### src/rtl/uart_irq_ctrl.sv
// 16550-style interrupt controller: pending latches, priority resolution, registered IIR/IRQ.
// Define UART_IRQ_TIMEOUT_EN to include the RX character-timeout counter.
module uart_irq_ctrl (
    input  logic       clk,
    input  logic       rst,
    input  logic [3:0] ier_i,
    input  logic       fifo_en_i,
    input  logic [1:0] rx_trig_i,
    input  logic [1:0] wls_i,
    input  logic [4:0] rx_count_i,
    input  logic       rx_push_i,
    input  logic       rx_pop_i,
    input  logic       baud_pulse_i,
    input  logic       rx_err_i,
    input  logic       lsr_rd_i,
    input  logic       tx_empty_i,
    input  logic       thr_wr_i,
    input  logic       iir_rd_i,
    input  logic       msr_delta_i,
    input  logic       msr_rd_i,
    output logic       irq_o,
    output logic [3:0] iir_o,
    output logic       timeout_o
);

    typedef enum logic [3:0] {
        IIR_MODEM = 4'b0000,
        IIR_NONE  = 4'b0001,
        IIR_THRE  = 4'b0010,
        IIR_RDA   = 4'b0100,
        IIR_RLS   = 4'b0110,
        IIR_TO    = 4'b1100
    } iir_code_t;

    logic       rls_p, thre_p, msr_p, to_p;
    logic       tx_empty_q, etbei_q;
    logic [4:0] trig_lvl;
    logic       rda, thre_set, thre_clr;
    iir_code_t  iir_nxt;

    always_comb begin
        trig_lvl = 5'd1;
        case (rx_trig_i)
            2'b00: trig_lvl = 5'd1;
            2'b01: trig_lvl = 5'd4;
            2'b10: trig_lvl = 5'd8;
            2'b11: trig_lvl = 5'd14;
            default: trig_lvl = 5'd1;
        endcase
    end

    assign rda = fifo_en_i ? (rx_count_i >= trig_lvl) : (rx_count_i != '0);

    // THRE rises on TX going empty, or on ETBEI being enabled while already empty
    assign thre_set = tx_empty_i & (~tx_empty_q | (ier_i[1] & ~etbei_q));
    assign thre_clr = thr_wr_i | (iir_rd_i & (iir_o == IIR_THRE));

`ifdef UART_IRQ_TIMEOUT_EN
    logic [9:0] to_cnt, to_cnt_nxt, to_limit;
    logic       cnt_clr, to_clr;

    always_comb begin
        case (wls_i)
            2'b00:   to_limit = 10'd448;
            2'b01:   to_limit = 10'd512;
            2'b10:   to_limit = 10'd576;
            default: to_limit = 10'd640;
        endcase
        to_clr  = rx_push_i | rx_pop_i | (rx_count_i == '0);
        cnt_clr = to_clr | ~fifo_en_i;
        to_cnt_nxt = to_cnt;
        if (cnt_clr)
            to_cnt_nxt = '0;
        else if (baud_pulse_i && (to_cnt < to_limit))
            to_cnt_nxt = to_cnt + 10'd1;
    end

    always_ff @(posedge clk or posedge rst) begin
        if (rst) begin
            to_cnt <= '0;
            to_p   <= 1'b0;
        end else begin
            to_cnt <= to_cnt_nxt;
            if (!cnt_clr && (to_cnt_nxt >= to_limit))
                to_p <= 1'b1;
            else if (to_clr)
                to_p <= 1'b0;
        end
    end
`else
    logic unused_to;
    assign unused_to = ^{baud_pulse_i, rx_push_i, rx_pop_i, wls_i};
    assign to_p      = 1'b0;
`endif

    assign timeout_o = to_p;

    always_comb begin
        iir_nxt = IIR_NONE;
        if (ier_i[2] & rls_p)
            iir_nxt = IIR_RLS;
        else if (ier_i[0] & rda)
            iir_nxt = IIR_RDA;
        else if (ier_i[0] & to_p)
            iir_nxt = IIR_TO;
        else if (ier_i[1] & thre_p)
            iir_nxt = IIR_THRE;
        else if (ier_i[3] & msr_p)
            iir_nxt = IIR_MODEM;
    end

    always_ff @(posedge clk or posedge rst) begin
        if (rst) begin
            rls_p      <= 1'b0;
            thre_p     <= 1'b0;
            msr_p      <= 1'b0;
            tx_empty_q <= 1'b1;
            etbei_q    <= 1'b0;
            iir_o      <= IIR_NONE;
            irq_o      <= 1'b0;
        end else begin
            rls_p      <= rx_err_i | (rls_p & ~lsr_rd_i);
            msr_p      <= msr_delta_i | (msr_p & ~msr_rd_i);
            thre_p     <= thre_set | (thre_p & ~thre_clr);
            tx_empty_q <= tx_empty_i;
            etbei_q    <= ier_i[1];
            iir_o      <= iir_nxt;
            irq_o      <= ~iir_nxt[0];
        end
    end

endmodule

### config.mk
export PLATFORM = ihp-sg13g2
export DESIGN_NAME = uart_irq_ctrl
export DESIGN_NICKNAME = d
export VERILOG_FILES = /design/src/rtl/uart_irq_ctrl.sv
export SDC_FILE = /design/constraint.sdc
export NUM_CORES = 1
export LEC_CHECK = 0
export BUFFER_PORTS_ARGS = -buffer_cell sg13g2_buf_2
export CAP_MARGIN = 40
export CORE_AREA = 18 18 81 84
export CTS_CLUSTER_DIAMETER = 60
export DETAILED_ROUTE_END_ITERATION = 16
export DIE_AREA = 0 0 99 102
export GPL_TIMING_DRIVEN = 0
export PLACE_DENSITY = 0.54
export SLEW_MARGIN = 10
export SYNTH_ARGS = -nofsm -noshare
export SYNTH_HDL_FRONTEND = slang
export SYNTH_SLANG_ARGS = --single-unit
### constraint.sdc
create_clock -name clk -period 1 [get_ports clk]
set_clock_uncertainty 0.15 [all_clocks]
set_input_delay 0.05 -clock clk [delete_from_list [all_inputs] [get_ports clk]]
set_output_delay 0.05 -clock clk [all_outputs]
set_load 0.05 [all_outputs]
==> results.py, run 1 <==
metrics = {
    "timing": {
        "fin_crit_ps": 911.8,
        "maximum_frequency_from_static_timing_analysis_mhz": 1097,
        "finalCritPeriodShare_pct": 91.18,
        "grt_setup_unrepaired": "no",
        "timing.final.max_slew_violations": 0,
        "setup_viol_count_final": 0,
        "postLayoutSetupSlackWorst_ps": 88.21,
        "slew-limit-headroom_pct": 89.91,
        "max_fanout_violation_count": 0,
        "finalHoldViolations": 0,
        "tightestPinTransition_ps": 253.0,
    },
    "logic_synthesis": {
        "synth_cell_types": 15,
        "syn-instance-count": 43,
        "postSynthAreaPerCell_sq_um": 17.09,
        "synthesis.area_sq_um": 734.8,
        "synth.yosys.seq_area_share_pct": 60.00,
        "synth_seq_cells": 9,
        "synth.yosys.warnings": 1,
    },
    "die": {
        "floorplan.core_area_sq_mm": 0.004010,
        "n_tap_cell": 0,
        "die-width_um": 99,
        "effective_utilization_at_floorplan_pct": 18.33,
        "total_die_area_sq_mm": 0.01010,
        "design.portCount": 32,
        "fp-row-count": 17,
        "dieHeight_um": 102,
    },
    "detailed_routing": {
        "antenna_left": 0,
        "detail_route.wl_per_cell_um": 21.94,
        "drc": 0,
        "detailedRoute.firstPassIterationCount": 6,
        "drt-total-wl_um": 1821,
        "drt-initial-drc-count": 14,
        "dr_total_vias": 405,
        "ratio_of_routed_vias_to_standard_cells": 4.880,
    },
    "layout": {
        "insertedDiodeCount": 0,
        "syn2layout_area_growth_pct": 58.27,
        "final_nets": 110,
        "final_instance_count_excl_fillers": 83,
        "drive_above_1_share_pct": 32.53,
    },
    "power": {
        "totalPowerFinal_uw": 773.8,
        "power_frac_clock_pct": 18.1,
        "seq_power_share_pct": 64.9,
        "sw_power_uw": 150.2,
        "power.ir.vdd_worst_uv": 6942,
        "power_switching_share_pct": 19.41,
        "internal-power_uw": 623.5,
        "power_density_mw_per_mm2": 665.4,
        "pwr-share-comb_pct": 17.0,
        "leakage_power_summed_over_all_cells_nw": 185.2,
    },
    "outcome": {
        "status": "finished, final reports clean",
    },
    "clocking": {
        "cts_tree": "done",
        "clkLatencyLatePin_ps": 160,
        "path_clk_slew_ps": 60,
        "tritoncts.num_buffers": 3,
        "ctsLongestPathBuffers": 2,
        "clkSinkCount": 9,
        "postCtsSetupRepairBufs": 0,
        "clk_root_buffer_cell": "sg13g2_buf_2",
        "h_tree_level_count": 1,
        "cts-resized-gates": 0,
    },
    "global_routing": {
        "grtUsageTotal_pct": 2.826,
        "grt_pass1_wl_um": 2937,
        "grt_max_degree": 9,
        "grt_remaining_overflow": 0,
        "grt_antenna_before_repair": 0,
        "number_of_global_route_vias_before_repair": 441,
    },
    "setup_path": {
        "setup.worst_path.start_class": "input port",
        "worstPathMaxFanout": 8,
        "rr_worst_depth": 3,
        "worstPathRequired_ps": 830,
        "end_kind": "asynchronous set/reset pin",
        "path_class": "in -> async",
        "critical_path_arrival_ps": 740,
    },
    "place": {
        "place_ws_ps": -22.11,
        "gp_congestion": 0.4855,
        "dpl.hpwl_um": 1418,
        "place_inst": 69,
        "port_buf_inserts": 24,
    },
    "hold_path": {
        "worst_hold_path_type": "in -> reg",
        "whs_path_depth": 4,
    },
    "job": {
        "maxCapViolCount": 0,
    },
}
-- flip-flops by register name (all words and copies together) (netlist names) --
name        count
iir_o           3
etbei_q         1
irq_o           1
msr_p           1
rls_p           1
thre_p          1
tx_empty_q      1
-- layout make-up --
cell class	instances	area [sq um]
Fill cell	273	2847
Sequential cell	9	440.9
Timing Repair Buffer	35	388.3
Multi-Input combinational cell	24	234.1
Inverter	7	38.10
Clock buffer	3	27.22
Buffer	2	14.52
Tie cell	2	14.52
Clock inverter	1	5.443
-- worst paths after layout --
kind	from	to	slack, ps
max reg2reg	thre_p	iir_o[0]	260
max in group clk	ier_i[1]	iir_o[0]	130
min in group asynchronous	rst	tx_empty_q	330
min reg2reg	tx_empty_q	thre_p	150
max	rst	iir_o[2]	90
min	iir_rd_i	thre_p	30
-- synthesized netlist by cell type, drive strengths merged --
cell / instances / area share [%]
o21ai: 3 / 3.7
a21o: 4 / 6.9
inv: 7 / 5.2
and2: 3 / 3.7
tielo: 1 / 0.99
a21oi: 2 / 2.5
dfrbpq: 9 / 60
or2: 1 / 1.2
nand3: 2 / 2.5
nor2b: 1 / 1.2
a221oi: 1 / 2.0
buf: 2 / 2.0
nand3b: 1 / 1.7
nand2: 5 / 4.9
nand4: 1 / 1.5
-- worst max-delay path, stage by stage --
cell                  delay [ps]
sg13g2_dlygate4sd3_1         360
sg13g2_buf_2                  80
sg13g2_inv_1                  40
sg13g2_buf_1                 210
-- cells by family after synthesis --
group,synth area share [%]
AND/OR/NAND/NOR,16.79
AO/OA/AOI/OAI,15.06
flip-flops,60.00
buffers and inverters,7.160
other,0.9877
-- power groups by stage --
stage / combinational [mW] / clock [mW] / sequential, mW
2_1_floorplan: 0.0441 / 0 / 0.524
3_3_place_gp: 0.105 / 0 / 0.508
3_5_place_dp: 0.108 / 0 / 0.509
4_1_cts: 0.132 / 0.146 / 0.503
5_1_grt: 0.144 / 0.165 / 0.504
6_report: 0.131 / 0.140 / 0.503
-- metal layers --
metal   track usage (%)  vias to the layer above  wire length, um
Metal1                -                      223                -
Metal5                0                        -                0
Metal4                0                        0               34
Metal3            4.311                        8              750
Metal2            7.287                      174             1035
-- placed cells by master (no fill, tap or decap) --
cell type              n
sg13g2_and2_1          3
sg13g2_a21oi_1         2
sg13g2_o21ai_1         3
sg13g2_buf_2          27
sg13g2_nand2_1         5
sg13g2_nor2b_1         1
sg13g2_buf_1           3
sg13g2_inv_1           8
sg13g2_nand4_1         1
sg13g2_dlygate4sd3_1  10
sg13g2_dfrbpq_1        9
sg13g2_nand3_1         2
sg13g2_or2_1           1
sg13g2_a221oi_1        1
sg13g2_nand3b_1        1
sg13g2_tielo           2
sg13g2_a21o_1          4
-- metrics by stage --
| stage | setup TNS [ps] | utilization [%] | hold WS [ps] | area, sq um |
|---|---|---|---|---|
| after floorplan | 0 | - | -67.77 | 742.1 |
| after global placement | -14.46 | 23.94 | 7.581 | 959.8 |
| after detailed placement | -23.94 | 24.12 | 7.632 | 967.1 |
| after CTS | 0 | 29.00 | 29.06 | 1163 |
| after global routing | 0 | 29.00 | 41.56 | 1163 |
| final | 0 | 29.00 | 32.24 | 1163 |
-- what timing repair did --
action | CTS | global route
hold endpoints to repair | 10 | 0
hold buffers | 10 | 0
endpoints found under the setup margin | 0 | 0
No activity file was read; power rests on OpenSTA's default activity.
==> inputs of run 2 (changes only) <==
Settings changed: REMOVE_ABC_BUFFERS set to 1.
==> run 2 against run 1 <==
Net effect: setup slack improved by 6.4 ps; via count decreased by 10%; flip-flop and latch count unchanged; largest cell class unchanged; largest power group unchanged; highest routed layer unchanged.
==> results.py, run 2 (synthesis gave the netlist of run 1 again) <==
metrics = {
    "detailed_routing": {
        "drc": 0,
        "detailedRoute.firstPassIterationCount": 2,
        "drt-initial-drc-count": 6,
        "drt-total-wl_um": 1632,
        "dr_total_vias": 363,
        "ratio_of_routed_vias_to_standard_cells": 4.481,
        "detail_route.wl_per_cell_um": 20.15,
        "antenna_left": 0,
    },
    "power": {
        "power_switching_share_pct": 18.54,
        "power.ir.vdd_worst_uv": 2417,
        "pwr-share-comb_pct": 16.7,
        "seq_power_share_pct": 65.7,
        "internal-power_uw": 622.5,
        "leakage_power_summed_over_all_cells_nw": 184.6,
        "power_density_mw_per_mm2": 665.5,
        "sw_power_uw": 141.7,
        "power_frac_clock_pct": 17.6,
    },
    "setup_path": {
        "path_class": "in -> async",
        "critPathSlowestCell": "sg13g2_dlygate4sd3_1",
        "critical_path_arrival_ps": 730,
        "setup.worst_path.start_class": "input port",
        "reg2reg_slack_ps": 270,
        "cp_cell_sequence": "dlygate4sd3_1 > buf_2 > inv_1 > buf_1",
        "critPathTopFamily": "buffers and inverters",
        "worstPathRequired_ps": 830,
        "end_kind": "asynchronous set/reset pin",
        "path_buf_inv": 4,
        "worstPathMaxFanout": 8,
        "cp_slowest_stage_delay_ps": 360,
    },
    "clocking": {
        "clkLatencyLatePin_ps": 150,
        "clk_root_buffer_cell": "sg13g2_buf_2",
        "h_tree_level_count": 1,
        "cts-resized-gates": 0,
        "cts_tree": "done",
        "tritoncts.num_buffers": 3,
        "ctsLongestPathBuffers": 2,
        "clkSinkCount": 9,
        "path_clk_slew_ps": 50,
    },
    "layout": {
        "final_nets": 108,
        "postLayoutCoreUtil_pct": 28.64,
        "finalInstanceArea_sq_mm": 0.001149,
        "largest-register": "iir_o",
        "layout.filler_cells": 282,
        "drive_above_1_share_pct": 33.33,
        "commonest_cells_after_routing_fill_and_taps_aside": "27 x sg13g2_buf_2, 10 x sg13g2_dlygate4sd3_1, 9 x sg13g2_dfrbpq_1, 8 x sg13g2_inv_1, 5 x sg13g2_nand2_1",
        "largest_register_ffs": 3,
        "insertedDiodeCount": 0,
        "layout_commonest_cell": "sg13g2_buf_2",
        "syn2layout_area_growth_pct": 56.30,
    },
    "hold_path": {
        "worst_hold_path_type": "in -> reg",
    },
    "global_routing": {
        "grtUsageTotal_pct": 2.451,
        "number_of_global_route_vias_before_repair": 428,
        "grt_max_degree": 9,
        "grt_pass1_wl_um": 2548,
        "grt_antenna_before_repair": 0,
        "grt_remaining_overflow": 0,
    },
    "job": {
        "maxCapViolCount": 0,
    },
    "timing": {
        "timing.final.max_slew_violations": 0,
        "setup_viol_count_final": 0,
        "accumulated_negative_setup_slack_ps": 0,
        "maximum_frequency_from_static_timing_analysis_mhz": 1104,
        "finalHoldViolations": 0,
        "fin_crit_ps": 905.4,
        "finalCritPeriodShare_pct": 90.54,
        "slew-limit-headroom_pct": 89.75,
        "grt_setup_unrepaired": "no",
        "max_fanout_violation_count": 0,
        "tightestPinTransition_ps": 257.1,
    },
    "place": {
        "port_buf_inserts": 24,
        "dpl.hpwl_um": 1369,
        "dpl-instance-area_sq_um": 952.6,
        "gp_congestion": 0.5662,
    },
    "die": {
        "design.portCount": 32,
        "die-width_um": 99,
        "effective_utilization_at_floorplan_pct": 18.33,
        "total_die_area_sq_mm": 0.01010,
        "n_tap_cell": 0,
        "floorplan.core_area_sq_mm": 0.004010,
        "fp-row-count": 17,
        "dieHeight_um": 102,
    },
    "outcome": {
        "status": "finished, final reports clean",
    },
}
run 2: path summary, 6_finish.rpt:
check	start	end	depth (start not counted)
min in group asynchronous	rst	tx_empty_q	3
hold reg to reg	thre_p	thre_p	2
hold / removal	ier_i[0]	iir_o[2]	3
setup reg to reg	thre_p	irq_o	3
max in group clk	ier_i[1]	irq_o	5
setup / recovery	rst	iir_o[0]	4
run 2: per-stage QoR:
stage	cells	worst slack, ps	total power [mW]	hold WS (ps)
2_1_floorplan	42	108.1	0.5668	-67.77
3_3_place_gp	66	-13.65	0.6109	4.882
3_5_place_dp	67	-23.11	0.6135	4.970
4_1_cts	81	91.59	0.7728	31.40
5_1_grt	81	57.67	0.7961	47.85
6_report	81	94.59	0.7644	33.33
run 2: worst register-to-register path: cells and delay by family (launching register included):
kind	cells	stage delay, ps
AOI/OAI and AO/OA	1	100
and+or+nand+nor	2	170
DFF	1	180
run 2: layout make-up:
cell class              count  area [sq um]  area share, %
flip-flops and latches      9         440.9          38.39
repair buffers             35         388.3          33.81
multi-input cells          24         234.1          20.38
inverters                   7         38.10          3.318
clock buffers               3         27.22          2.370
tie cells                   2         14.52          1.264
clock inverters             1         5.443         0.4739
run 2: what timing repair did:
action,CTS,global route
hold endpoints to repair,10,0
hold buffers,10,0
setup endpoints to repair,0,0
setup buffers,0,0
run 2: per-layer routing:
| metal | GRT usage (%) | wire (um) | up-vias |
|---|---|---|---|
| Metal3 | 4.013 | 813 | 2 |
| Metal4 | 0 | 7 | 0 |
| Metal2 | 5.971 | 811 | 143 |
| Metal1 | - | - | 218 |
| Metal5 | 0 | 0 | - |
run 2: power by group through the flow:
stage,Clock [mW],Sequential [mW],Combinational (mW)
finish,0.134,0.502,0.128
global route,0.154,0.503,0.139
CTS,0.141,0.502,0.129
detailed placement,0,0.508,0.105
global placement,0,0.508,0.103
floorplan,0,0.524,0.0426
==> inputs of run 3 (changes only) <==
Settings changed: ABC_AREA set to 1, PLACE_DENSITY 0.54 to 0.55.
==> run 3 against run 2 <==
Net effect: routed wire length is 0.55% higher; critical path type unchanged; total power is 1.1% higher; largest cell class unchanged; sequential share of layout area is 1.5 points lower; first-iteration DRC count is 67% higher; cell count is 8.6% higher; critical endpoint is now irq_o.
==> results.py, run 3 <==
metrics = {
    "outcome": {
        "status": "finished, final reports clean",
    },
    "setup_path": {
        "critical_path_arrival_ps": 740,
        "endpoint": "irq_o",
        "cp_cell_sequence": "dlygate4sd3_1 > buf_2 > inv_1 > buf_1",
        "cp-startpoint": "rst",
        "end_kind": "asynchronous set/reset pin",
        "critPathSlowestCell": "sg13g2_dlygate4sd3_1",
        "path_class": "in -> async",
        "rr_worst_depth": 5,
        "setup.worst_path.start_class": "input port",
        "worstPathMaxFanout": 8,
        "cp_slowest_stage_delay_ps": 360,
        "timing.rr.end": "iir_o[0]",
        "reg2reg_from": "thre_p",
        "reg2reg_slack_ps": 230,
        "worstPathRequired_ps": 830,
    },
    "place": {
        "dpl.hpwl_um": 1403,
        "place_inst": 74,
        "gp_congestion": 0.5594,
        "port_buf_inserts": 24,
    },
    "detailed_routing": {
        "drt-total-wl_um": 1641,
        "wl_metal2_um": 829,
        "drc": 0,
        "detailedRoute.firstPassIterationCount": 3,
        "dr_total_vias": 393,
        "detail_route.wl_per_cell_um": 18.65,
        "ratio_of_routed_vias_to_standard_cells": 4.466,
        "wl_metal4_um": 0,
        "drt-initial-drc-count": 10,
        "antenna_left": 0,
        "routed-wl-metal3_um": 811,
    },
    "layout": {
        "final_nets": 115,
        "layout_commonest_cell": "sg13g2_buf_2",
        "layout.filler_cells": 284,
        "sequential_cell_area_sq_um": 440.9,
        "largest_register_ffs": 3,
        "insertedDiodeCount": 0,
        "final_instance_count_excl_fillers": 88,
        "largest-register": "iir_o",
        "syn2layout_area_growth_pct": 53.02,
        "multiInputGateArea_sq_um": 244.9,
        "commonest_cells_after_routing_fill_and_taps_aside": "27 x sg13g2_buf_2, 11 x sg13g2_inv_1, 10 x sg13g2_dlygate4sd3_1, 9 x sg13g2_nand2_1, 9 x sg13g2_dfrbpq_1",
        "drive_above_1_share_pct": 38.64,
    },
    "job": {
        "maxCapViolCount": 0,
    },
    "die": {
        "effective_utilization_at_floorplan_pct": 19.46,
        "floorplan.core_area_sq_mm": 0.004010,
        "fp-row-count": 17,
        "design.portCount": 32,
        "total_die_area_sq_mm": 0.01010,
        "die-width_um": 99,
        "n_tap_cell": 0,
        "dieHeight_um": 102,
    },
    "timing": {
        "slew-limit-headroom_pct": 91.68,
        "maximum_frequency_from_static_timing_analysis_mhz": 1097,
        "timing.final.max_slew_violations": 0,
        "tightestPinTransition_ps": 208.6,
        "grt_setup_unrepaired": "no",
        "finalCritPeriodShare_pct": 91.19,
        "setup_viol_count_final": 0,
        "finalHoldViolations": 0,
        "max_fanout_violation_count": 0,
        "timing.hold.ws_ps": 4.788,
        "accumulated_negative_setup_slack_ps": 0,
        "fin_crit_ps": 911.9,
    },
    "logic_synthesis": {
        "synth_top_area_share_pct": 56.51,
        "synthesis.area_sq_um": 780.2,
        "postSynthAreaPerCell_sq_um": 15.60,
        "yosysMostFrequentCell": "sg13g2_inv_1",
        "synth_area_leaders": "sg13g2_dfrbpq_1 57%, sg13g2_nand2_1 8.4%, sg13g2_inv_1 7.0%, sg13g2_nand3_1 5.8%, sg13g2_nand2_2 5.6%",
        "synth.top_cells.by_count": "10 x sg13g2_inv_1, 9 x sg13g2_dfrbpq_1, 9 x sg13g2_nand2_1",
        "synth.yosys.warnings": 1,
        "synth.yosys.seq_area_share_pct": 56.51,
        "synth_top_flop_cell": "sg13g2_dfrbpq_1",
        "synth_seq_cells": 9,
        "syn-instance-count": 50,
        "synth_cell_types": 15,
        "post-synth-top-area-cell": "sg13g2_dfrbpq_1",
    },
    "global_routing": {
        "grt_antenna_before_repair": 0,
        "grt_remaining_overflow": 0,
        "grt_pass1_wl_um": 2685,
        "grt_max_degree": 9,
        "grtUsageTotal_pct": 2.493,
        "number_of_global_route_vias_before_repair": 454,
    },
    "hold_path": {
        "worst_hold_path_type": "in -> reg",
    },
    "clocking": {
        "post_cts_hold_buffer_count": 10,
        "clkLatencyLatePin_ps": 160,
        "tritoncts.num_buffers": 3,
        "clk_root_buffer_cell": "sg13g2_buf_2",
        "ctsLongestPathBuffers": 2,
        "postCtsSetupRepairBufs": 0,
        "cts-resized-gates": 0,
        "clkSinkCount": 9,
        "path_clk_slew_ps": 50,
        "h_tree_level_count": 1,
        "cts_tree": "done",
    },
    "power": {
        "power.ir.vdd_worst_uv": 13120,
        "leakage_power_summed_over_all_cells_nw": 181.0,
        "power_density_mw_per_mm2": 647.1,
    },
}
[run 3: cell types whose count changed after synthesis, sizes merged]
cell    previous run  this run
a21o               4         3
a221oi             1         0
and2               3         0
inv                7        12
nand2              5        13
nand3              2         5
nand4              1         0
nor2               0         1
nor2b              1         0
o21ai              3         1
or2                1         0
[run 3: per-layer routing]
metal | vias up | GRT usage, % | share of wire (%)
Metal4 | 0 | 0 | 0
Metal2 | 164 | 5.877 | 51
Metal5 | - | 0 | 0
Metal3 | 0 | 4.236 | 49
Metal1 | 229 | - | -
[run 3: area by class of cell]
class	instances	area share (%)
clock buffer	3	2.280
clock inverter	1	0.4559
inverter	12	6.079
multi-input combinational	26	20.52
sequential	9	36.93
tie	2	1.216
timing repair buffer	35	32.52
[run 3: power breakdown]
group | internal, mW | switching [mW]
clock network | 0.0625 | 0.0748
registers | 0.496 | 0.00614
logic | 0.0647 | 0.0680
[run 3: logic make-up (layout without fill, tap and decap cells)]
group	after synthesis	count (layout)	share of synthesized area [%]
AOI/OAI and AO/OA	6	6	9.070
DFF	9	9	56.51
and+or+nand+nor	20	20	22.33
buffers and inverters	14	51	11.16
other	1	2	0.9302
[run 3: worst min path at each step]
| stage | startpoint | to | cells past startpoint |
|---|---|---|---|
| floorplan | ier_i[1] | etbei_q | 0 |
| finish | iir_rd_i | thre_p | 4 |
| global route | iir_rd_i | thre_p | 4 |
| CTS | iir_rd_i | thre_p | 4 |
| global placement | ier_i[1] | etbei_q | 1 |
| detailed placement | ier_i[1] | etbei_q | 1 |
[run 3: stage by stage]
stage	cell area (sq um)	setup WS [ps]	total power, mW	util [%]
4_1_cts	1194	79.97	0.7776	29.77
5_1_grt	1194	29.18	0.8069	29.77
2_1_floorplan	772.9	172.9	0.5706	-
3_5_place_dp	997.9	247.4	0.6189	24.89
3_3_place_gp	990.7	251.7	0.6157	24.71
6_report	1194	88.07	0.7726	29.77
[run 3: worst max-delay path, delay by kind of cell]
family	cells	cell delay, ps
buffers and inverters	4	690
